The PDK used here is ASAP7 with modified .lib files: the timing, capacitance and power values were changed, while the .lef, .gds and wire RC files are unchanged. All results below are for the modified .lib, and differ from what the original PDK gives.

==> config.mk <==
export PLATFORM = asap7
export DESIGN_NAME = multicycle_ctrl
export DESIGN_NICKNAME = d
export VERILOG_FILES = /design/src/rtl/multicycle_ctrl.sv
export SDC_FILE = /design/constraint.sdc
export NUM_CORES = 1
export LEC_CHECK = 0
export BUFFER_PORTS_ARGS = -buffer_cell BUFx2_ASAP7_75t_R
export CORE_UTILIZATION = 45
export CORNER = TC
export DETAILED_ROUTE_END_ITERATION = 10
export HOLD_SLACK_MARGIN = 5.0
export PLACE_DENSITY_LB_ADDON = 0.2
export RECOVER_POWER = 25
export SLEW_MARGIN = 10
export SYNTH_ARGS = -nofsm -noshare
export SYNTH_HDL_FRONTEND = slang
export SYNTH_SLANG_ARGS = --single-unit
export TC_NLDM_LIB_FILES = /design/modified/asap7sc7p5t_AO_RVT_TT_nldm_211120.lib /design/modified/asap7sc7p5t_INVBUF_RVT_TT_nldm_220122.lib /design/modified/asap7sc7p5t_OA_RVT_TT_nldm_211120.lib /design/modified/asap7sc7p5t_SIMPLE_RVT_TT_nldm_211120.lib /design/modified/asap7sc7p5t_SEQ_RVT_TT_nldm_220123.lib
==> constraint.sdc <==
# times in ps, capacitances in fF
create_clock -name clk -period 490 [get_ports clk]
set_input_delay 98 -clock clk [delete_from_list [all_inputs] [get_ports clk]]
set_output_delay 98 -clock clk [all_outputs]
set_load 3 [all_outputs]
==> src/rtl/multicycle_ctrl.sv <==
// multicycle_ctrl: multi-cycle RV32I sequencer (FETCH/DECODE/EXECUTE/MEMORY/WRITEBACK/TRAP)
// with instruction-field latching, ready-timeout trapping and a retired-instruction counter.
module multicycle_ctrl #(
   parameter int unsigned TIMEOUT = 16
) (
   input  logic        clk,
   input  logic        rst,
   input  logic [31:0] instr,
   input  logic        imem_ready,
   input  logic        dmem_ready,
   output logic        fetch_en,
   output logic        dec_en,
   output logic        ex_en,
   output logic        mem_en,
   output logic        wb_en,
   output logic [2:0]  alu_op,
   output logic [2:0]  fn3,
   output logic        fn7_5,
   output logic [6:0]  imm11_5,
   output logic        mem_rd,
   output logic        mem_wr,
   output logic        reg_wr,
   output logic        pc_en,
   output logic [31:0] instret,
   output logic        illegal,
   output logic        timeout_err
);

   localparam int unsigned CW = (TIMEOUT > 2) ? $clog2(TIMEOUT) : 1;

   localparam logic [2:0] S_FETCH  = 3'd0;
   localparam logic [2:0] S_DECODE = 3'd1;
   localparam logic [2:0] S_EXEC   = 3'd2;
   localparam logic [2:0] S_MEM    = 3'd3;
   localparam logic [2:0] S_WB     = 3'd4;
   localparam logic [2:0] S_TRAP   = 3'd5;

   localparam logic [6:0] OP_R      = 7'b0110011;
   localparam logic [6:0] OP_I      = 7'b0010011;
   localparam logic [6:0] OP_LUI    = 7'b0110111;
   localparam logic [6:0] OP_AUIPC  = 7'b0010111;
   localparam logic [6:0] OP_LOAD   = 7'b0000011;
   localparam logic [6:0] OP_STORE  = 7'b0100011;
   localparam logic [6:0] OP_BRANCH = 7'b1100011;
   localparam logic [6:0] OP_JAL    = 7'b1101111;
   localparam logic [6:0] OP_JALR   = 7'b1100111;

   localparam logic [2:0] C_R      = 3'b000;
   localparam logic [2:0] C_I      = 3'b001;
   localparam logic [2:0] C_LOAD   = 3'b010;
   localparam logic [2:0] C_STORE  = 3'b011;
   localparam logic [2:0] C_BRANCH = 3'b100;
   localparam logic [2:0] C_JUMP   = 3'b101;

   logic [2:0]    state;
   logic [2:0]    state_n;
   logic [CW-1:0] wait_cnt;
   logic          legal;
   logic          cnt_inc;
   logic          latch;
   logic          ill_set;
   logic          tmo_set;
   logic [2:0]    cls_c;
   logic          legal_c;
   logic          at_limit;

   // Register-file address bits are decoded elsewhere in the core
   logic unused_bits;
   assign unused_bits = ^{instr[24:15], instr[11:7]};

   assign at_limit = (wait_cnt == CW'(TIMEOUT - 1));

   // Opcode classification of the incoming instruction word
   always_comb begin
      cls_c   = C_R;
      legal_c = 1'b1;
      case (instr[6:0])
         OP_R:                     cls_c = C_R;
         OP_I, OP_LUI, OP_AUIPC:   cls_c = C_I;
         OP_LOAD:                  cls_c = C_LOAD;
         OP_STORE:                 cls_c = C_STORE;
         OP_BRANCH:                cls_c = C_BRANCH;
         OP_JAL, OP_JALR:          cls_c = C_JUMP;
         default:                  legal_c = 1'b0;
      endcase
   end

   // Next-state logic, wait-counter control and sticky-flag set requests
   always_comb begin
      state_n = state;
      cnt_inc = 1'b0;
      latch   = 1'b0;
      ill_set = 1'b0;
      tmo_set = 1'b0;
      case (state)
         S_FETCH: begin
            if (imem_ready) begin
               latch   = 1'b1;
               state_n = S_DECODE;
            end else if (at_limit) begin
               tmo_set = 1'b1;
               state_n = S_TRAP;
            end else begin
               cnt_inc = 1'b1;
            end
         end
         S_DECODE: begin
            if (!legal) begin
               ill_set = 1'b1;
               state_n = S_TRAP;
            end else begin
               state_n = S_EXEC;
            end
         end
         S_EXEC: begin
            if (alu_op == C_LOAD || alu_op == C_STORE) state_n = S_MEM;
            else if (alu_op == C_BRANCH)               state_n = S_FETCH;
            else                                       state_n = S_WB;
         end
         S_MEM: begin
            if (dmem_ready) begin
               state_n = (alu_op == C_LOAD) ? S_WB : S_FETCH;
            end else if (at_limit) begin
               tmo_set = 1'b1;
               state_n = S_TRAP;
            end else begin
               cnt_inc = 1'b1;
            end
         end
         S_WB:    state_n = S_FETCH;
         S_TRAP:  state_n = S_TRAP;
         default: state_n = S_FETCH;
      endcase
   end

   // Moore stage enables and strobes; only the store retire pulse looks at dmem_ready
   always_comb begin
      fetch_en = (state == S_FETCH);
      dec_en   = (state == S_DECODE);
      ex_en    = (state == S_EXEC);
      mem_en   = (state == S_MEM);
      wb_en    = (state == S_WB);
      mem_rd   = (state == S_MEM) && (alu_op == C_LOAD);
      mem_wr   = (state == S_MEM) && (alu_op == C_STORE);
      reg_wr   = (state == S_WB);
      pc_en    = ((state == S_EXEC) && (alu_op == C_BRANCH)) ||
                 ((state == S_MEM) && (alu_op == C_STORE) && dmem_ready) ||
                 (state == S_WB);
   end

   // State register and wait counter; the counter restarts on every state change
   always_ff @(posedge clk or posedge rst) begin
      if (rst) begin
         state    <= S_FETCH;
         wait_cnt <= '0;
      end else begin
         state <= state_n;
         if (state_n != state) wait_cnt <= '0;
         else if (cnt_inc)     wait_cnt <= wait_cnt + CW'(1);
      end
   end

   // Instruction fields and class, captured when the fetch completes
   always_ff @(posedge clk or posedge rst) begin
      if (rst) begin
         alu_op  <= 3'b000;
         fn3     <= 3'b000;
         fn7_5   <= 1'b0;
         imm11_5 <= 7'b0;
         legal   <= 1'b0;
      end else if (latch) begin
         alu_op  <= cls_c;
         legal   <= legal_c;
         imm11_5 <= instr[31:25];
         fn7_5   <= (instr[6:0] == OP_R) ? instr[30] : 1'b0;
         fn3     <= (instr[6:0] == OP_LUI || instr[6:0] == OP_AUIPC || instr[6:0] == OP_JAL)
                    ? 3'b000 : instr[14:12];
      end
   end

   // Retired-instruction counter and sticky error flags
   always_ff @(posedge clk or posedge rst) begin
      if (rst) begin
         instret     <= 32'd0;
         illegal     <= 1'b0;
         timeout_err <= 1'b0;
      end else begin
         if (pc_en)   instret     <= instret + 32'd1;
         if (ill_set) illegal     <= 1'b1;
         if (tmo_set) timeout_err <= 1'b1;
      end
   end

endmodule

==> asap7_excerpts/config.mk <==
# Excerpt of asap7/config.mk
# The design's config.mk overrides what is set with ?=.
export DONT_USE_CELLS          = *x1p*_ASAP7* *xp*_ASAP7*
export DONT_USE_CELLS          += SDF* ICG*
export MIN_ROUTING_LAYER       ?= M2
export MIN_CLK_ROUTING_LAYER   ?= M4
export MAX_ROUTING_LAYER       ?= M7
==> asap7_excerpts/tech.lef <==
# Excerpt of asap7/lef/asap7_tech_1x_201209.lef
LAYER M2
  TYPE ROUTING ;
  DIRECTION HORIZONTAL ;
  WIDTH 0.018 ;
  PITCH 0.045 0.036 ;
END M2
LAYER M3
  TYPE ROUTING ;
  DIRECTION VERTICAL ;
  PITCH 0.036 ;
  WIDTH 0.018 ;
END M3
LAYER M4
  TYPE ROUTING ;
  DIRECTION HORIZONTAL ;
  PITCH 0.048 ;
  WIDTH 0.024 ;
END M4
LAYER M5
  TYPE ROUTING ;
  DIRECTION VERTICAL ;
  PITCH 0.048 ;
  WIDTH 0.024 ;
END M5
LAYER M6
  TYPE ROUTING ;
  DIRECTION HORIZONTAL ;
  PITCH 0.064 ;
  WIDTH 0.032 ;
END M6
LAYER M7
  TYPE ROUTING ;
  DIRECTION VERTICAL ;
  PITCH 0.064 ;
  WIDTH 0.032 ;
  TYPE ROUTING ;
  DIRECTION VERTICAL ;
END M7
# Excerpt of asap7/lef/asap7sc7p5t_28_R_1x_220121a.lef
SITE asap7sc7p5t
  CLASS CORE ;
  SIZE 0.054 BY 0.270 ;
END asap7sc7p5t
==> asap7_excerpts/setRC.tcl <==
# Excerpt of asap7/setRC.tcl
# kohm/um and fF/um, for estimates until the routed wires are extracted.
set_layer_rc -layer M2 -resistance 4.62311E-02 -capacitance 1.84542E-01
set_layer_rc -layer M3 -resistance 3.63251E-02 -capacitance 1.53955E-01
set_layer_rc -layer M4 -resistance 2.03083E-02 -capacitance 1.89434E-01
set_layer_rc -layer M5 -resistance 1.93005E-02 -capacitance 1.71593E-01
set_layer_rc -layer M6 -resistance 1.18619E-02 -capacitance 1.76146E-01
set_layer_rc -layer M7 -resistance 1.25311E-02 -capacitance 1.47030E-01
set_wire_rc -signal -resistance 3.23151E-02 -capacitance 1.73323E-01
set_wire_rc -clock -resistance 5.13971E-02 -capacitance 1.44549E-01
==> asap7_excerpts/modified/cells.lib <==
/* modified .lib: these are not the original PDK's values */
/* An excerpt, not the whole library; the values are the modified ones that the flow read. Cells:
   for some kinds of gate, the type with the most total area after synthesis of the first run. Some
   cells of the worst setup path after layout of the first run are included. Some of that path's
   arcs have their delay table, with only the index points near the path's slews and loads. Where
   several tables fit an arc's edges, the slowest sets its delay; tables that set no delay on this
   path are left out. The other tables are samples, cut to their first index points. All files have
   the units and conditions of the first. Other cells, attributes and tables are omitted. */
/* /design/modified/asap7sc7p5t_AO_RVT_TT_nldm_211120.lib (modified) */
library (asap7sc7p5t_AO_RVT_TT_nldm_211120) {
  delay_model : table_lookup;
  capacitive_load_unit (1,ff);
  leakage_power_unit : "1pW";
  time_unit : "1ps";
  voltage_unit : "1V";
  nom_voltage : 0.7;
  lu_table_template (delay_template_7x7_x1) {
    variable_1 : input_net_transition;
    variable_2 : total_output_net_capacitance;
  }
  cell (AO21x1_ASAP7_75t_R) {
    area : 0.08748;
    leakage_power () {
      value : 58.2398;
    }
    pin (Y) {
      direction : output;
      function : "(A1 * A2) + (B)";
    }
    pin (A1) {
      direction : input;
      capacitance : 0.45594;
    }
    pin (A2) {
      direction : input;
      capacitance : 0.467416;
    }
    pin (B) {
      direction : input;
      capacitance : 0.468004;
    }
  }
  cell (AO221x1_ASAP7_75t_R) {
    area : 0.1458;
    pin (Y) {
      direction : output;
      function : "(A1 * A2) + (B1 * B2) + (C)";
      timing () {
        related_pin : "C";
        timing_sense : positive_unate;
        timing_type : combinational;
        when : "(A1 * !A2 * B1 * !B2)";
        cell_fall (delay_template_7x7_x1) {
          index_1 ("10, 20");
          index_2 ("0.72, 1.44, 2.88");
          values ( \
            "41.5812, 46.4756, 54.5731", \
            "44.923, 49.8398, 57.9247" \
          );
        }
      }
    }
    pin (A1) {
      direction : input;
      capacitance : 0.386966;
    }
    pin (A2) {
      direction : input;
      capacitance : 0.358837;
    }
    pin (B1) {
      direction : input;
      capacitance : 0.424626;
    }
    pin (B2) {
      direction : input;
      capacitance : 0.397662;
    }
    pin (C) {
      direction : input;
      capacitance : 0.39496;
    }
  }
}
/* /design/modified/asap7sc7p5t_INVBUF_RVT_TT_nldm_220122.lib (modified) */
library (asap7sc7p5t_INVBUF_RVT_TT_nldm_211120) {
  lu_table_template (delay_template_7x7_x1) {
    variable_1 : input_net_transition;
    variable_2 : total_output_net_capacitance;
  }
  power_lut_template (power_template_7x7_x1) {
    variable_1 : input_transition_time;
    variable_2 : total_output_net_capacitance;
  }
  cell (BUFx2_ASAP7_75t_R) {
    area : 0.0729;
    pin (Y) {
      direction : output;
      function : "A";
      timing () {
        related_pin : "A";
        timing_sense : positive_unate;
        timing_type : combinational;
        cell_fall (delay_template_7x7_x1) {
          index_1 ("20, 40, 80");
          index_2 ("2.88, 5.76");
          values ( \
            "28.9646, 34.5767", \
            "36.0953, 41.8022", \
            "45.9483, 51.9489" \
          );
        }
      }
    }
    pin (A) {
      direction : input;
      capacitance : 0.55565;
    }
  }
  cell (BUFx3_ASAP7_75t_R) {
    area : 0.08748;
    leakage_power () {
      value : 96.1789;
    }
    pin (Y) {
      direction : output;
      function : "A";
    }
    pin (A) {
      direction : input;
      capacitance : 0.654774;
    }
  }
  cell (INVx1_ASAP7_75t_R) {
    area : 0.04374;
    leakage_power () {
      value : 23.533;
    }
    pin (Y) {
      direction : output;
      function : "!A";
      timing () {
        related_pin : "A";
        timing_sense : negative_unate;
        timing_type : combinational;
        cell_fall (delay_template_7x7_x1) {
          index_1 ("10, 20");
          index_2 ("1.44, 2.88");
          values ( \
            "9.85481, 14.3917", \
            "12.9731, 17.8496" \
          );
        }
      }
      internal_power () {
        related_pin : "A";
        rise_power (power_template_7x7_x1) {
          index_1 ("5, 10, 20");
          index_2 ("0.72, 1.44, 2.88");
          values ( \
            "0.137381, 0.140975, 0.143404", \
            "0.131348, 0.134739, 0.135777", \
            "0.129232, 0.131376, 0.135637" \
          );
        }
      }
    }
    pin (A) {
      direction : input;
      capacitance : 0.477345;
    }
  }
}
/* /design/modified/asap7sc7p5t_OA_RVT_TT_nldm_211120.lib (modified) */
library (asap7sc7p5t_OA_RVT_TT_nldm_211120) {
  lu_table_template (delay_template_7x7_x1) {
    variable_1 : input_net_transition;
    variable_2 : total_output_net_capacitance;
  }
  cell (OA21x2_ASAP7_75t_R) {
    area : 0.10206;
    leakage_power () {
      value : 135.145;
    }
    pin (Y) {
      direction : output;
      function : "(A1 * B) + (A2 * B)";
      timing () {
        related_pin : "A1";
        timing_sense : positive_unate;
        timing_type : combinational;
        cell_rise (delay_template_7x7_x1) {
          index_1 ("5, 10");
          index_2 ("1.44, 2.88");
          values ( \
            "28.8178, 33.8564", \
            "30.8957, 35.9309" \
          );
        }
      }
    }
    pin (A1) {
      direction : input;
      capacitance : 0.460388;
    }
    pin (A2) {
      direction : input;
      capacitance : 0.48546;
    }
    pin (B) {
      direction : input;
      capacitance : 0.475303;
    }
  }
}
/* /design/modified/asap7sc7p5t_SIMPLE_RVT_TT_nldm_211120.lib (modified) */
library (asap7sc7p5t_SIMPLE_RVT_TT_nldm_211120) {
  lu_table_template (delay_template_7x7_x1) {
    variable_1 : input_net_transition;
    variable_2 : total_output_net_capacitance;
  }
  power_lut_template (power_template_7x7_x1) {
    variable_1 : input_transition_time;
    variable_2 : total_output_net_capacitance;
  }
  cell (AND3x1_ASAP7_75t_R) {
    area : 0.08748;
    leakage_power () {
      value : 41.3116;
    }
    pin (Y) {
      direction : output;
      function : "(A * B * C)";
      timing () {
        related_pin : "A";
        timing_sense : positive_unate;
        timing_type : combinational;
        cell_rise (delay_template_7x7_x1) {
          index_1 ("5, 10, 20");
          index_2 ("0.72, 1.44, 2.88");
          values ( \
            "20.1509, 23.6308, 29.5819", \
            "21.3431, 24.8664, 30.7492", \
            "23.9799, 27.4019, 33.3426" \
          );
        }
      }
    }
    pin (A) {
      direction : input;
      capacitance : 0.495394;
    }
    pin (B) {
      direction : input;
      capacitance : 0.464533;
    }
    pin (C) {
      direction : input;
      capacitance : 0.463924;
    }
  }
  cell (NAND2x1_ASAP7_75t_R) {
    area : 0.08748;
    leakage_power () {
      value : 39.2313;
    }
    pin (Y) {
      direction : output;
      function : "(!A) + (!B)";
      timing () {
        related_pin : "B";
        timing_sense : negative_unate;
        timing_type : combinational;
        cell_rise (delay_template_7x7_x1) {
          index_1 ("80, 160");
          index_2 ("1.44, 2.88, 5.76");
          values ( \
            "38.6776, 51.2644, 70.412", \
            "53.2872, 70.5882, 97.1704" \
          );
        }
      }
    }
    pin (A) {
      direction : input;
      capacitance : 1.0595;
    }
    pin (B) {
      direction : input;
      capacitance : 1.05965;
    }
  }
  cell (NOR2x1_ASAP7_75t_R) {
    area : 0.08748;
    leakage_power () {
      value : 41.852;
    }
    pin (Y) {
      direction : output;
      function : "(!A * !B)";
      timing () {
        related_pin : "A";
        timing_sense : negative_unate;
        timing_type : combinational;
        cell_rise (delay_template_7x7_x1) {
          index_1 ("5, 10, 20");
          index_2 ("0.72, 1.44, 2.88");
          values ( \
            "12.06, 15.7057, 22.8878", \
            "14.0138, 17.6883, 24.9077", \
            "17.1159, 21.2047, 28.4629" \
          );
        }
      }
    }
    pin (A) {
      direction : input;
      capacitance : 0.851156;
    }
    pin (B) {
      direction : input;
      capacitance : 0.864603;
    }
  }
  cell (OR2x2_ASAP7_75t_R) {
    area : 0.08748;
    pin (Y) {
      direction : output;
      function : "(A) + (B)";
      timing () {
        related_pin : "B";
        timing_sense : positive_unate;
        timing_type : combinational;
        cell_rise (delay_template_7x7_x1) {
          index_1 ("40, 80");
          index_2 ("1.44, 2.88, 5.76");
          values ( \
            "34.2083, 38.3333, 45.6826", \
            "43.3643, 47.6471, 55.068" \
          );
        }
      }
    }
    pin (A) {
      direction : input;
      capacitance : 0.511784;
    }
    pin (B) {
      direction : input;
      capacitance : 0.525972;
    }
  }
  cell (OR3x1_ASAP7_75t_R) {
    area : 0.08748;
    leakage_power () {
      value : 69.1505;
    }
    pin (Y) {
      direction : output;
      function : "(A) + (B) + (C)";
    }
    pin (A) {
      direction : input;
      capacitance : 0.597424;
    }
    pin (B) {
      direction : input;
      capacitance : 0.558593;
    }
    pin (C) {
      direction : input;
      capacitance : 0.558881;
    }
  }
  cell (TIEHIx1_ASAP7_75t_R) {
    area : 0.04374;
    leakage_power () {
      value : 0.622551;
    }
    pin (H) {
      direction : output;
      function : "1";
    }
  }
  cell (XNOR2x2_ASAP7_75t_R) {
    area : 0.16038;
    leakage_power () {
      value : 149.018;
    }
    pin (Y) {
      direction : output;
      function : "(A * B) + (!A * !B)";
      timing () {
        related_pin : "A";
        timing_sense : positive_unate;
        timing_type : combinational;
        when : "B";
        cell_rise (delay_template_7x7_x1) {
          index_1 ("5, 10, 20");
          index_2 ("1.44, 2.88");
          values ( \
            "21.2269, 24.8092", \
            "22.3461, 25.928", \
            "24.5253, 28.0953" \
          );
        }
      }
      internal_power () {
        related_pin : "B";
        when : "!A";
        rise_power (power_template_7x7_x1) {
          index_1 ("5, 10");
          index_2 ("1.44, 2.88, 5.76");
          values ( \
            "0.342784, 0.34827, 0.353662", \
            "0.340012, 0.345271, 0.350465" \
          );
        }
      }
    }
    pin (A) {
      direction : input;
      capacitance : 0.826757;
    }
    pin (B) {
      direction : input;
      capacitance : 0.799296;
    }
  }
}
/* /design/modified/asap7sc7p5t_SEQ_RVT_TT_nldm_220123.lib (modified) */
library (asap7sc7p5t_SEQ_RVT_TT_nldm_220123) {
  lu_table_template (delay_template_7x7) {
    variable_1 : input_net_transition;
    variable_2 : total_output_net_capacitance;
  }
  power_lut_template (passive_power_template_7x1) {
    variable_1 : input_transition_time;
  }
  cell (DFFASRHQNx1_ASAP7_75t_R) {
    area : 0.37908;
    leakage_power () {
      value : 155.82;
    }
    pin (QN) {
      direction : output;
      function : "IQN";
      timing () {
        related_pin : "CLK";
        timing_sense : non_unate;
        timing_type : rising_edge;
        cell_fall (delay_template_7x7) {
          index_1 ("40, 80");
          index_2 ("5.76, 11.52");
          values ( \
            "110.605, 136.786", \
            "120.557, 146.742" \
          );
        }
      }
    }
    pin (CLK) {
      direction : input;
      capacitance : 0.45827;
      internal_power () {
        when : "(!D * !RESETN * !SETN * !QN)";
        rise_power (passive_power_template_7x1) {
          index_1 ("5, 10, 20");
          values ( \
            "0.307066, 0.303724, 0.298112" \
          );
        }
      }
    }
    pin (D) {
      direction : input;
      capacitance : 0.556062;
    }
    pin (RESETN) {
      direction : input;
      capacitance : 0.732392;
    }
    pin (SETN) {
      direction : input;
      capacitance : 1.06866;
    }
    ff (IQN,IQNN) {
      clear : "!SETN";
      clocked_on : "CLK";
      next_state : "!D";
      preset : "!RESETN";
    }
  }
}
Results with the modified .lib:
# Word-level counts from Yosys, hierarchy flattened
# Cells that the tools add are included.
op_classes:
  n_addsub: 2
  order_cmp: 0
  eq_ne: 19
  n_reduce_logical: 14
  div_mod_pow: 0
  shift: 0
  multipliers: 0
  n_bitwise: 0
  n_mux: 26
op_table:
  columns: ["operator", "n"]
  rows:
  - ["32-bit by 1-bit adder with 32-bit output (second input constant)", 1]
  - ["3-bit one-hot mux with 5 select lines", 2]
  - ["3-bit two-way mux", 8]
  - ["7-bit by 6-bit equality test with 1-bit output (second input constant)", 3]
  - ["7-bit equality test (second input constant)", 3]
  - ["7-bit by 5-bit equality test with 1-bit output (second input constant)", 2]
  - ["3-bit by 2-bit equality test with 1-bit output (second input constant)", 4]
  - ["1-bit two-way mux", 12]
  - ["3-bit equality test (second input constant)", 3]
  - ["9-bit OR reduction", 1]
  - ["4-bit two-way mux", 2]
  - ["7-bit by 2-bit equality test with 1-bit output (second input constant)", 1]
  - ["1-bit logical OR", 5]
  - ["4-bit by 1-bit adder with 4-bit output (second input constant)", 1]
  - ["4-bit equality test (second input constant)", 1]
  - ["1-bit logical AND", 4]
  - ["1-bit one-hot mux with 2 select lines", 2]
  - ["3-bit by 1-bit equality test with 1-bit output (second input constant)", 1]
  - ["3-bit logical NOT", 1]
  - ["3-bit != test", 1]
  - ["3-bit OR reduction", 1]
  - ["2-bit nonzero test", 1]
  - ["2-bit OR reduction", 1]
word_totals:
  regBits: 56
  mem_bits_ro: 0
  latch_bits: 0
  ramBits: 0
  mem_count: 0
  output_inout_bits: 57
  wordCells: 71

# Longest topological paths before layout
# Gate-level depths: netlist of the first run.
logic_depth:
  depth_word: 6
  depth_mapped: 8

# Worst setup path after synthesis of the first run
# No wires, ideal clock.
synth_path:
  path_type: "register -> output"
  from: "register state[1]"
  to: "output port pc_en"
  slack_ps: 123.4
  n_path_buf: 2
  t_arrival_ps: 268.6
  required_ps: 392.0
  stages_incl_launch_ff: 7
  cell_sequence: "DFFASRHQNx1 BUFx3 NAND2x1 OR2x2 INVx1 AO221x1 BUFx3"
synth_via:
  word_cells_on_any_way: 8
synth_rtl:
  columns: ["item", "line_no", "source"]
  rows:
  - ["start, declared", "55", "logic [2:0] state;"]
  - ["start signal, assigned", "157", "state <= state_n;"]
  - ["3-bit equality test", null, null]
  - ["via reg_wr", "22", "output logic reg_wr,"]
  - ["1-bit logical OR", "147", "((state == S_MEM) && (alu_op == C_STORE) && dmem_ready) ||"]
  - ["end, declared", "23", "output logic pc_en,"]
# The timed path passes the listed nets, and every way through them passes these cells.

# Worst setup path after layout of the first run
layout_path:
  from: "register state[0]"
  to: "output port pc_en"
layout_via:
  elab_chain_len: 5
  word_cells_on_any_way: 8
layout_rtl:
  columns: ["item", "line_no", "source"]
  rows:
  - ["3-bit by 2-bit equality test with 1-bit output", "147", null]
  - ["1-bit logical AND (2 in series)", "147", null]
  - ["1-bit logical OR", "146", "pc_en = ((state == S_EXEC) && (alu_op == C_BRANCH)) ||"]
  - ["1-bit logical OR (*)", "147", null]
# Mark *: on every way between the ends. The rest lies on a longest branch, timed or not.

# Cells and area after synthesis of the first run, for the excerpt's cell types
synth_cells_by_type:
  columns: ["lib_cell", "n", "area_um2"]
  rows:
  - ["DFFASRHQNx1", 56, 21.228]
  - ["XNOR2x2", 19, 3.047]
  - ["INVx1", 59, 2.581]
  - ["OR3x1", 19, 1.662]
  - ["AND3x1", 12, 1.050]
  - ["OR2x2", 12, 1.050]
  - ["OA21x2", 10, 1.021]
  - ["NOR2x1", 11, 0.962]
  - ["BUFx3", 8, 0.700]
  - ["AO21x1", 7, 0.612]
  - ["NAND2x1", 7, 0.612]
  - ["BUFx2", 7, 0.510]
  - ["AO221x1", 1, 0.146]
  - ["TIEHIx1", 1, 0.044]
  - ["types not in the excerpt (22)", 83, 10.162]
  - ["all cells", 312, 45.388]

# Slew, load and delay along the final worst setup path of the first run
# With extracted wires. A load is pins plus wire; the timer also models wire resistance, so a delay can differ from the table's value at that load.
layout_path_start:
  path_type: "register -> output"
  launch_clock_arrival_ps: 66.0
layout_path_arcs:
  columns: ["lib_cell", "arc", "edges", "input_wire_delay_ps", "input_slew_ps", "load_fF", "cell_delay_ps"]
  rows:
  - ["DFFASRHQNx1", "CLK -> QN", "rise -> fall", 0.0, 56.9, 7.42, 121.9]
  - ["NAND2x1", "B -> Y", "fall -> rise", 0.9, 84.5, 1.85, 43.1]
  - ["OR2x2", "B -> Y", "rise -> rise", 0.1, 48.0, 1.59, 36.4]
  - ["INVx1", "A -> Y", "rise -> fall", 0.1, 16.9, 1.70, 12.8]
  - ["AO221x1", "C -> Y", "fall -> fall", 0.1, 15.2, 1.51, 48.5]
  - ["BUFx2", "A -> Y", "fall -> fall", 0.1, 23.9, 3.15, 30.7]
layout_path_end:
  t_arrival_ps: 361.3
  required_ps: 392.0
  slack_ps: 30.7

Results with the modified .lib:
==> impl_results.md, run 1 <==
- Status: complete, but fails checks
- Failing checks: capacitance limit, slew limit
- Data required time of the worst path: a little under 400 ps
- Fill cell count: between 500 and 600
- Clock slew at reported path FFs: 57 ps
- Peak Freq: between 2 and 2.5 GHz
- Critical setup path kind: reg -> out
- Min-Delay Startpoint: instr[12]
- Slew margin rel.: -40.78%
- PwrDens: ~3300 nW/µm²
- Crit path arrival time: around 360 ps
- Sink Count: 56
- Reg2reg path depth: 5
- Initial DRC Count: 86
- Yosys cell types: 36
- FP Rows: 36
- Number of placed I/O pins: 93
- Asr flop ratio synth: 100.0%
- Crit. End Element: primary output
- Worst Setup SP: state[0]
- Mean area per synthesized cell: 0.1455 µm²
- Yosys warnings: 1
- Gate Count Post-Synth: 312
- Post-route ant nets: 0
- Vias per cell: just over 6
- Setup Viol. Count Final: 0
- Drt drc: 0
- Nets@finish: approximately 470
- Starting Density: a little under half
- Die width: around 12 µm
- Maximum vdd drop: about 1.7 mV
- RePlAce Congestion: approximately 0.53
- Final Non-Filler Cells: 511
- Wire length on M2: a little under 300 µm
- CTS tree: built
- H-tree depth: 2
- Cell area after synthesis: 45.39 µm²
- Initial DRT Pass Iterations: 4
- Most common cell after layout, fill and taps aside: BUFx2
- RR Startpoint: state[0]
- Post-synth top flop: DFFASRHQNx1
- Final setup margin: between 30 and 40 ps
- Core area: between 90 and 100 µm²
- Wirelength per Cell: ~1.6 µm
- Pre-CTS WS: ~80 ps
- Worst hold path depth: 2
- Placed Cells: between 400 and 500
- Critical path launch point type: flip-flop
- Crit share post-route: roughly 94%
- Commonest cells after routing, fill and taps aside: 82 x BUFx2, 59 x INVx1, 56 x DFFASRHQNx1, 56 x TIEHIx1
- M4 WL post-DR: around 94 µm
- Num CTS Buffers: 5
- Final WL: between 800 and 900 µm
- Worst skew pair latency: 68 ps
- Die Area: about 150 µm²
- Vias post-DR: approximately 3200
- CP max FO: 10
- Final hold vios: 0
- CTS resizes: 0
- Post-detail-place hpwl: 629.9 µm
- CTS root buf: BUFx2
- RSZ-0062 raised after global routing: no
- Max-cap violations: 1
- Seq/Total Area, Yosys: between 40 and 50%
- Largest net degree at the start of global routing: 57
- Port bufs: 77
- M3 routed WL: 405 µm
- # hold bufs at CTS: 0
- Final Max Tran Viols: 57
- Post-synthesis register bit count: 56
- First-pass GRT wire length: about 1.4 mm
- CTS max path bufs: 2
- Post-route setup TNS: 0 ps
- Die Ht: between 10 and 15 µm
- Total gr overflow: 0
- Number of antenna diodes: 0
- Share of cells above drive strength 1: a little over a third
- Setup bufs post-CTS: 0
- Hold Crit Class: in -> reg
- Area growth syn-to-layout: 21.68%
- LEAKAGE: 26.16 nW
- Slew @ Worst Pin: between 400 and 500 ps
- Overall routing resource usage: under 10%
- Skew final: about 9 ps
- Tmin final: ~460 ps
- Vias in the first global route: 2981
registers in the layout (all words and copies together), names as in the netlist:
signal,count
fn7_5,1
state,3
fn3,3
alu_op,3
timeout_err,1
wait_cnt,4
illegal,1
legal,1
imm11_5,7
instret,32
Yosys cell counts (2+ instances only):
cell type	number	area share, %
AOI21x1	2	0.51
AOI211x1	2	0.77
BUFx3	8	1.5
OA211x2	4	1.0
OR3x1	19	3.7
OR5x1	13	3.3
AND3x1	12	2.3
XOR2x2	2	0.71
DFFASRHQNx1	56	47
AND2x2	10	1.9
OA33x2	2	0.64
AO21x1	7	1.3
OR4x1	12	2.7
INVx2	2	0.26
XNOR2x2	19	6.7
AO22x1	3	0.87
OR2x2	12	2.3
OA21x2	10	2.2
AND4x1	5	1.1
AOI22x1	2	0.64
BUFx2	7	1.1
BUFx6f	2	0.64
XNOR2x1	8	3.1
AND5x1	3	0.77
INVx1	59	5.7
NOR2x1	11	2.1
NAND2x1	7	1.3
OAI21x1	5	1.3
worst max-delay path, cell delays in order, from the launching register on:
cell and delay [ps]:
DFFASRHQNx1 122, NAND2x1 43, OR2x2 36, INVx1 13, AO221x1 49, BUFx2 31
power by group:
part,switching [mW],internal (mW)
sequential,0,0.111
clock,0.0468,0.0146
combinational,0.00796,0.00237
path summary, 6_finish.rpt:
| path | endpoint | slack (ps) |
|---|---|---|
| worst max-delay path | pc_en | 31 |
| worst min-delay path | fn3[0] | 43 |
| worst max register to register | instret[13] | 74 |
| worst min register to register | timeout_err | 68 |
| max in group asynchronous | imm11_5[4] | 285 |
| min in group asynchronous | instret[27] | 127 |
through the flow:
step | hold WS, ps | cell area [µm²] | utilization [%] | power [mW]
after global placement | 69.11 | 53.99 | 55.60 | 0.1259
after CTS | 42.71 | 54.89 | 56.53 | 0.1840
after detailed placement | 69.16 | 53.99 | 55.60 | 0.1259
after floorplan | 66.01 | 47.79 | - | 0.1223
after global routing | 40.07 | 55.23 | 56.88 | 0.1887
final | 43.17 | 55.23 | 56.88 | 0.1831
routing by layer:
layer,global-route usage (%),part of all wire [%],up-vias
M6,0,0,0
M7,0,0,-
M5,1.599,2.8,0
M2,14.96,36,1714
M4,3.367,11,39
M3,13.93,49,187
M1,-,-,1224
layout make-up:
type	count	area (µm²)	share of cell area, %
Inverter	61	2.697	4.884
Timing Repair Buffer	82	6.051	10.96
Tap cell	72	2.100	3.801
Multi-Input combinational cell	176	19.80	35.85
Tie cell	56	2.449	4.435
Clock buffer	5	0.3645	0.6600
Sequential cell	56	21.23	38.44
Clock inverter	3	0.5395	0.9768
cell families (layout without fill, tap and decap cells):
kind of cell / count (synthesis) / after routing / synth area share, %
xor+xnor: 29 / 29 / 10.50
simple gates: 106 / 106 / 22.23
compound gates: 41 / 41 / 10.89
other cells: 1 / 56 / 0.09637
buf+inv: 79 / 151 / 9.509
flops: 56 / 56 / 46.77
Note: power is estimated with default switching activity, not from simulation.
==> run 2: changes to the inputs <==
Clock period 490 ps to 550 ps, I/O delays scaled along.
Results with the modified .lib:
==> impl_results.md, run 2 (synthesized netlist as in run 1, its figures left out) <==
- Status: complete, but fails checks
- Failing checks: capacitance limit, slew limit
- Final Non-Filler Cells: 507 (-0.78%)
- H-tree depth: 2 (unchanged)
- Crit path arrival time: 415 ps (+54 ps)
- Total gr overflow: 0 (unchanged)
- Clock slew at reported path FFs: 55 ps (-2 ps)
- Critical path, cell by cell: NAND2x1 -> OR2x2 -> INVx1 -> AO221x1 -> BUFx2
- Slew @ Worst Pin: 451.9 ps (+1.431 ps)
- Final hold vios: 0 (unchanged)
- Hold Crit Class: in -> reg
- Nets@finish: 470 (-0.84%)
- Tmin final: about 530 ps
- Overall routing resource usage: 6.857% (-0.059 points)
- Data required time of the worst path: 440 ps (+48 ps)
- Post-route setup TNS: 0 ps (unchanged)
- Vias in the first global route: 2926 (-1.8%)
- Skew final: 8.146 ps (-0.6614 ps)
- Area after DPL: 53.99 µm² (unchanged)
- LEAKAGE: 25.73 nW (-1.6%)
- Starting Density: 46.74% (unchanged)
- Area growth syn-to-layout: 20.91%
- Crit. End Element: primary output
- FP Rows: 36 (unchanged)
- CTS root buf: BUFx2
- Vias per cell: 6.298 (+1.7%)
- Initial DRT Pass Iterations: 3 (-1)
- CTS resizes: 0 (unchanged)
- Num CTS Buffers: 5 (unchanged)
- Vias post-DR: 3193 (+0.92%)
- Crit share post-route: between 90% and 100%
- RePlAce Congestion: 0.5396 (+1.2%)
- Final Max Tran Viols: 57 (unchanged)
- Number of antenna diodes: 0 (unchanged)
- Critical path launch point type: flip-flop
- CTS tree: built
- Die width: 12.04 µm (unchanged)
- Wirelength per Cell: 1.606 µm (about the same)
- Maximum vdd drop: 1.155 mV (-31%)
- Die Ht: 12.04 µm (unchanged)
- Slew margin rel.: -41.23% (-0.45 points)
- Sink Count: 56 (unchanged)
- Drt drc: 0 (unchanged)
- Peak Freq: approximately 1.9 GHz
- Most common cell after layout, fill and taps aside: BUFx2
- Fin util: 56.52% (-0.36 points)
- Core area: 97.10 µm² (unchanged)
- # hold bufs at CTS: 0 (unchanged)
- Design area: 54.88 µm² (-0.63%)
- Final WL: 814 µm (-0.73%)
- Critical setup path kind: reg -> out
- Initial DRC Count: 66 (-23%)
- M4 WL post-DR: 81 µm (-14%)
- Max-cap violations: 1 (unchanged)
- Largest registers: instret: 32 flops, imm11_5: 7 flops, wait_cnt: 4 flops
- Post-route ant nets: 0 (unchanged)
- Share of cells above drive strength 1: 34.25% (-0.60 points)
- PwrDens: 2921 nW/µm² (-12%)
- Commonest cells after routing, fill and taps aside: 82 x BUFx2, 59 x INVx1, 56 x DFFASRHQNx1, 56 x TIEHIx1
- M3 routed WL: 390 µm (-3.7%)
- First-pass GRT wire length: 1.346 mm (-1.5%)
- Slowest cell delay on critical path: 121 ps (about the same)
- Setup bufs post-CTS: 0 (unchanged)
- CTS max path bufs: 2 (unchanged)
- Port bufs: 77 (unchanged)
- Slowest CP cell: DFFASRHQNx1
- Number of placed I/O pins: 93 (unchanged)
- Placed Cells: 499 (unchanged)
- Largest net degree at the start of global routing: 57 (unchanged)
- Wire length on M2: 314 µm (+5.7%)
- RSZ-0062 raised after global routing: no
- Worst skew pair latency: 67 ps (about the same)
- Max reg flops: 32 (unchanged)
- CP max FO: 12 (+2)
- Post-detail-place hpwl: 622 µm (-1.3%)
- Biggest register: instret
- Setup Viol. Count Final: 0 (unchanged)
- Die Area: 145.0 µm² (unchanged)
[run 2: cell types whose count changed in the layout (fill, tap and decap cells not counted)]
| cell | delta |
|---|---|
| INVx6 | -1 |
| CKINVDCx6p67 | +1 |
| INVx4 | +1 |
| CKINVDCx8 | -1 |
| BUFx3 | -4 |
[run 2: report_power, final]
group / leakage, nW / switching (mW) / internal (mW)
sequential: 5.44 / 0 / 0.0992
combinational: 19.9 / 0.00709 / 0.00211
clock: 0.347 / 0.0397 / 0.0122
[run 2: area by class of cell]
| type | count | area, µm² |
|---|---|---|
| sequential | 56 | 21.23 |
| inverter | 61 | 2.697 |
| clock buffer | 5 | 0.3645 |
| timing repair buffer | 78 | 5.701 |
| tie | 56 | 2.449 |
| clock inverter | 3 | 0.5395 |
| fill | 564 | 42.22 |
| multi-input combinational | 176 | 19.80 |
| tap | 72 | 2.100 |
[run 2: critical path: cells and delay by family (launching register included)]
family | cells | cell delay (ps)
flip-flops | 1 | 121
AO/OA/AOI/OAI | 1 | 83
AND/OR/NAND/NOR | 2 | 81
buffers and inverters | 2 | 62
[run 2: through the flow]
stage / hold WS, ps / power [mW] / worst slack [ps]
6_report: 55.61 / 0.1603 / 24.84
5_1_grt: 50.50 / 0.1661 / 1.943
4_1_cts: 53.06 / 0.1622 / 22.77
3_5_place_dp: 70.08 / 0.1122 / 111.4
3_3_place_gp: 69.15 / 0.1122 / 113.2
2_1_floorplan: 66.01 / 0.1089 / 171.4
[run 2: final timing paths]
kind                             from     endpoint  slack, ps  depth (start not counted)
min reg2reg                instret[2]   instret[2]         67                          1
max in group asynchronous         rst   imm11_5[6]        332                          2
min                         instr[12]       fn3[0]         56                          2
min in group asynchronous         rst  instret[19]        142                          2
max reg2reg                  state[0]  instret[13]        139                          5
max                          state[0]        pc_en         25                          5
[run 2: routing by layer]
layer	GRT usage (%)	vias up	part of all wire (%)
M6	0	0	0
M4	2.824	38	10
M5	1.936	0	3.3
M2	15.62	1764	39
M7	0	-	0
M1	-	1214	-
M3	13.29	177	48
==> run 3: changes to the inputs <==
Settings changed: CORE_UTILIZATION 45 to 58.
Results with the modified .lib:
==> impl_results.md, run 3 (synthesized netlist as in run 1, its figures left out) <==
- Status: complete, but fails checks
- Failing checks: capacitance limit, slew limit
- Total gr overflow: 0 (unchanged)
- M2 GRT Util: 17.59% (+2.0 points)
- Final Max Tran Viols: 57 (unchanged)
- Maximum vdd drop: 1.244 mV (+7.7%)
- Starting Density: 59.68% (+13 points)
- RePlAce Congestion: 0.5379 (-0.32%)
- Area growth syn-to-layout: 19.66%
- GR peak layer: M2
- Post-route ant nets: 0 (unchanged)
- Drt drc: 0 (unchanged)
- Max reg flops: 32 (unchanged)
- Core area: 76.05 µm² (-22%)
- Min-Delay Startpoint: instr[14]
- CTS tree: built
- Crit Reg-Reg Endpoint: instret[8]
- M4 Usage GRT: 2.976% (+0.15 points)
- M4 WL post-DR: 72 µm (-11%)
- M3 routed WL: 413 µm (+5.9%)
- RSZ-0062 raised after global routing: no
- Sink Count: 56 (unchanged)
- Data required time of the worst path: 440 ps (about the same)
- Number of placed I/O pins: 93 (unchanged)
- Crit. End Element: primary output
- Die width: 10.85 µm (-9.9%)
- CTS resizes: 0 (unchanged)
- Most common cell after layout, fill and taps aside: BUFx2
- Largest registers: instret: 32 flops, imm11_5: 7 flops, wait_cnt: 4 flops
- Reg2reg path depth: 5 (unchanged)
- Num CTS Buffers: 5 (unchanged)
- Largest net degree at the start of global routing: 57 (unchanged)
- Hold Crit Class: in -> reg
- Biggest register: instret
- Port bufs: 77 (unchanged)
- Die Ht: 10.85 µm (-9.9%)
- Placed Cells: 491 (-1.6%)
- CTS max path bufs: 2 (unchanged)
- Initial DRC Count: 51 (-23%)
- Peak Freq: 1.907 GHz (+0.13%)
- Number of antenna diodes: 0 (unchanged)
- GR Util M3: 17.39% (+4.1 points)
- RR Startpoint: state[0]
- Hold path endpoint: fn3[2]
- Overall routing resource usage: 8.300% (+1.4 points)
- Crit path arrival time: 414 ps (about the same)
- Slew @ Worst Pin: 461.3 ps (+9.379 ps)
- Critical path launch point type: flip-flop
- Fill cell count: 410 (-27%)
- Worst skew pair latency: 65 ps (-2 ps)
- Initial DRT Pass Iterations: 4 (+1)
- CTS root buf: BUFx2
- LEAKAGE: 25.64 nW (-0.36%)
- Post-detail-place hpwl: 607.9 µm (-2.3%)
- Final WL: 794 µm (-2.5%)
- FP Rows: 32 (-11%)
- Nets@finish: 470 (unchanged)
- Wirelength per Cell: 1.591 µm (-0.89%)
- Final Non-Filler Cells: 499 (-1.6%)
- Max-cap violations: 1 (unchanged)
- Skew final: 7.588 ps (-0.5579 ps)
- Post-route setup TNS: 0 ps (unchanged)
- Clock slew at reported path FFs: 53 ps (-2 ps)
- # hold bufs at CTS: 0 (unchanged)
- Worst reg-to-reg setup slack: 133 ps (-5 ps)
- Die Area: 117.6 µm² (-19%)
- CP max FO: 12 (unchanged)
- Vias post-DR: 3219 (+0.81%)
- PwrDens: 2851 nW/µm² (-2.4%)
- Setup bufs post-CTS: 0 (unchanged)
- Worst hold path depth: 2 (unchanged)
- Critical setup path kind: reg -> out
- Final hold vios: 0 (unchanged)
- Slew margin rel.: -44.16% (-2.9 points)
- H-tree depth: 2 (unchanged)
- Share of cells above drive strength 1: 34.02% (-0.23 points)
- Setup Viol. Count Final: 0 (unchanged)
- Commonest cells after routing, fill and taps aside: 82 x BUFx2, 60 x INVx1, 56 x DFFASRHQNx1, 56 x TIEHIx1
- Vias per cell: 6.451 (+2.4%)
- Tmin final: 524.5 ps (-0.6922 ps)
- First-pass GRT wire length: 1.332 mm (-1.0%)
- Crit share post-route: 95.36% (-0.13 points)
- Vias in the first global route: 3013 (+3.0%)
- Wire length on M2: 276 µm (-12%)
run 3: changes by cell type in the layout (fill, tap and decap cells not counted):
cell / delta
CKINVDCx6p67: -1
INVx1: +1
INVx4: -1
INVx2: +1
run 3: worst max-delay path by stage:
| stage | from | cells after the start | slack, ps | end |
|---|---|---|---|---|
| finish | state[0] | 5 | 26 | pc_en |
| global route | state[0] | 5 | 11 | pc_en |
| CTS | state[0] | 5 | 31 | pc_en |
| detailed placement | state[0] | 5 | 116 | pc_en |
| global placement | state[0] | 5 | 119 | pc_en |
| floorplan | state[1] | 6 | 171 | pc_en |
run 3: routing by layer:
| metal | part of all wire [%] | vias up |
|---|---|---|
| M1 | - | 1213 |
| M2 | 35 | 1757 |
| M3 | 52 | 203 |
| M4 | 9.1 | 46 |
| M5 | 3.9 | 0 |
| M6 | 0 | 0 |
| M7 | 0 | - |
run 3: final cells by class:
cell class	instances	area, µm²	area share [%]
Clock buffer	5	0.3645	0.6711
Tap cell	64	1.866	3.436
Timing Repair Buffer	78	5.701	10.50
Inverter	61	2.697	4.966
Clock inverter	3	0.2041	0.3758
Multi-Input combinational cell	176	19.80	36.46
Tie cell	56	2.449	4.510
Sequential cell	56	21.23	39.09
run 3: metrics by stage:
stage          utilization, %  instance area, µm²  worst slack (ps)  power (mW)  hold slack, ps
3_5_place_dp            70.69               53.76             115.9      0.1122           68.50
4_1_cts                 71.43               54.33             31.21      0.1553           57.78
2_1_floorplan               -               47.79             171.4      0.1089           66.01
6_report                71.41               54.31             25.53      0.1548           57.05
5_1_grt                 71.41               54.31             11.24      0.1587           55.58
3_3_place_gp            70.69               53.76             118.5      0.1121           68.78
run 3: worst max-delay path, stage by stage, from the launching register on:
cell,delay [ps]
DFFASRHQNx1,122
NAND2x1,46
OR2x2,37
INVx1,13
AO221x1,81
BUFx2,48
run 3: power breakdown:
group / internal [mW] / total (mW) / leakage, nW / switching [mW]
Combinational: 0.00211 / 0.00927 / 19.9 / 0.00714
Clock: 0.00992 / 0.0464 / 0.254 / 0.0365
Sequential: 0.0992 / 0.0992 / 5.44 / 0
Total: 0.111 / 0.155 / 25.6 / 0.0436
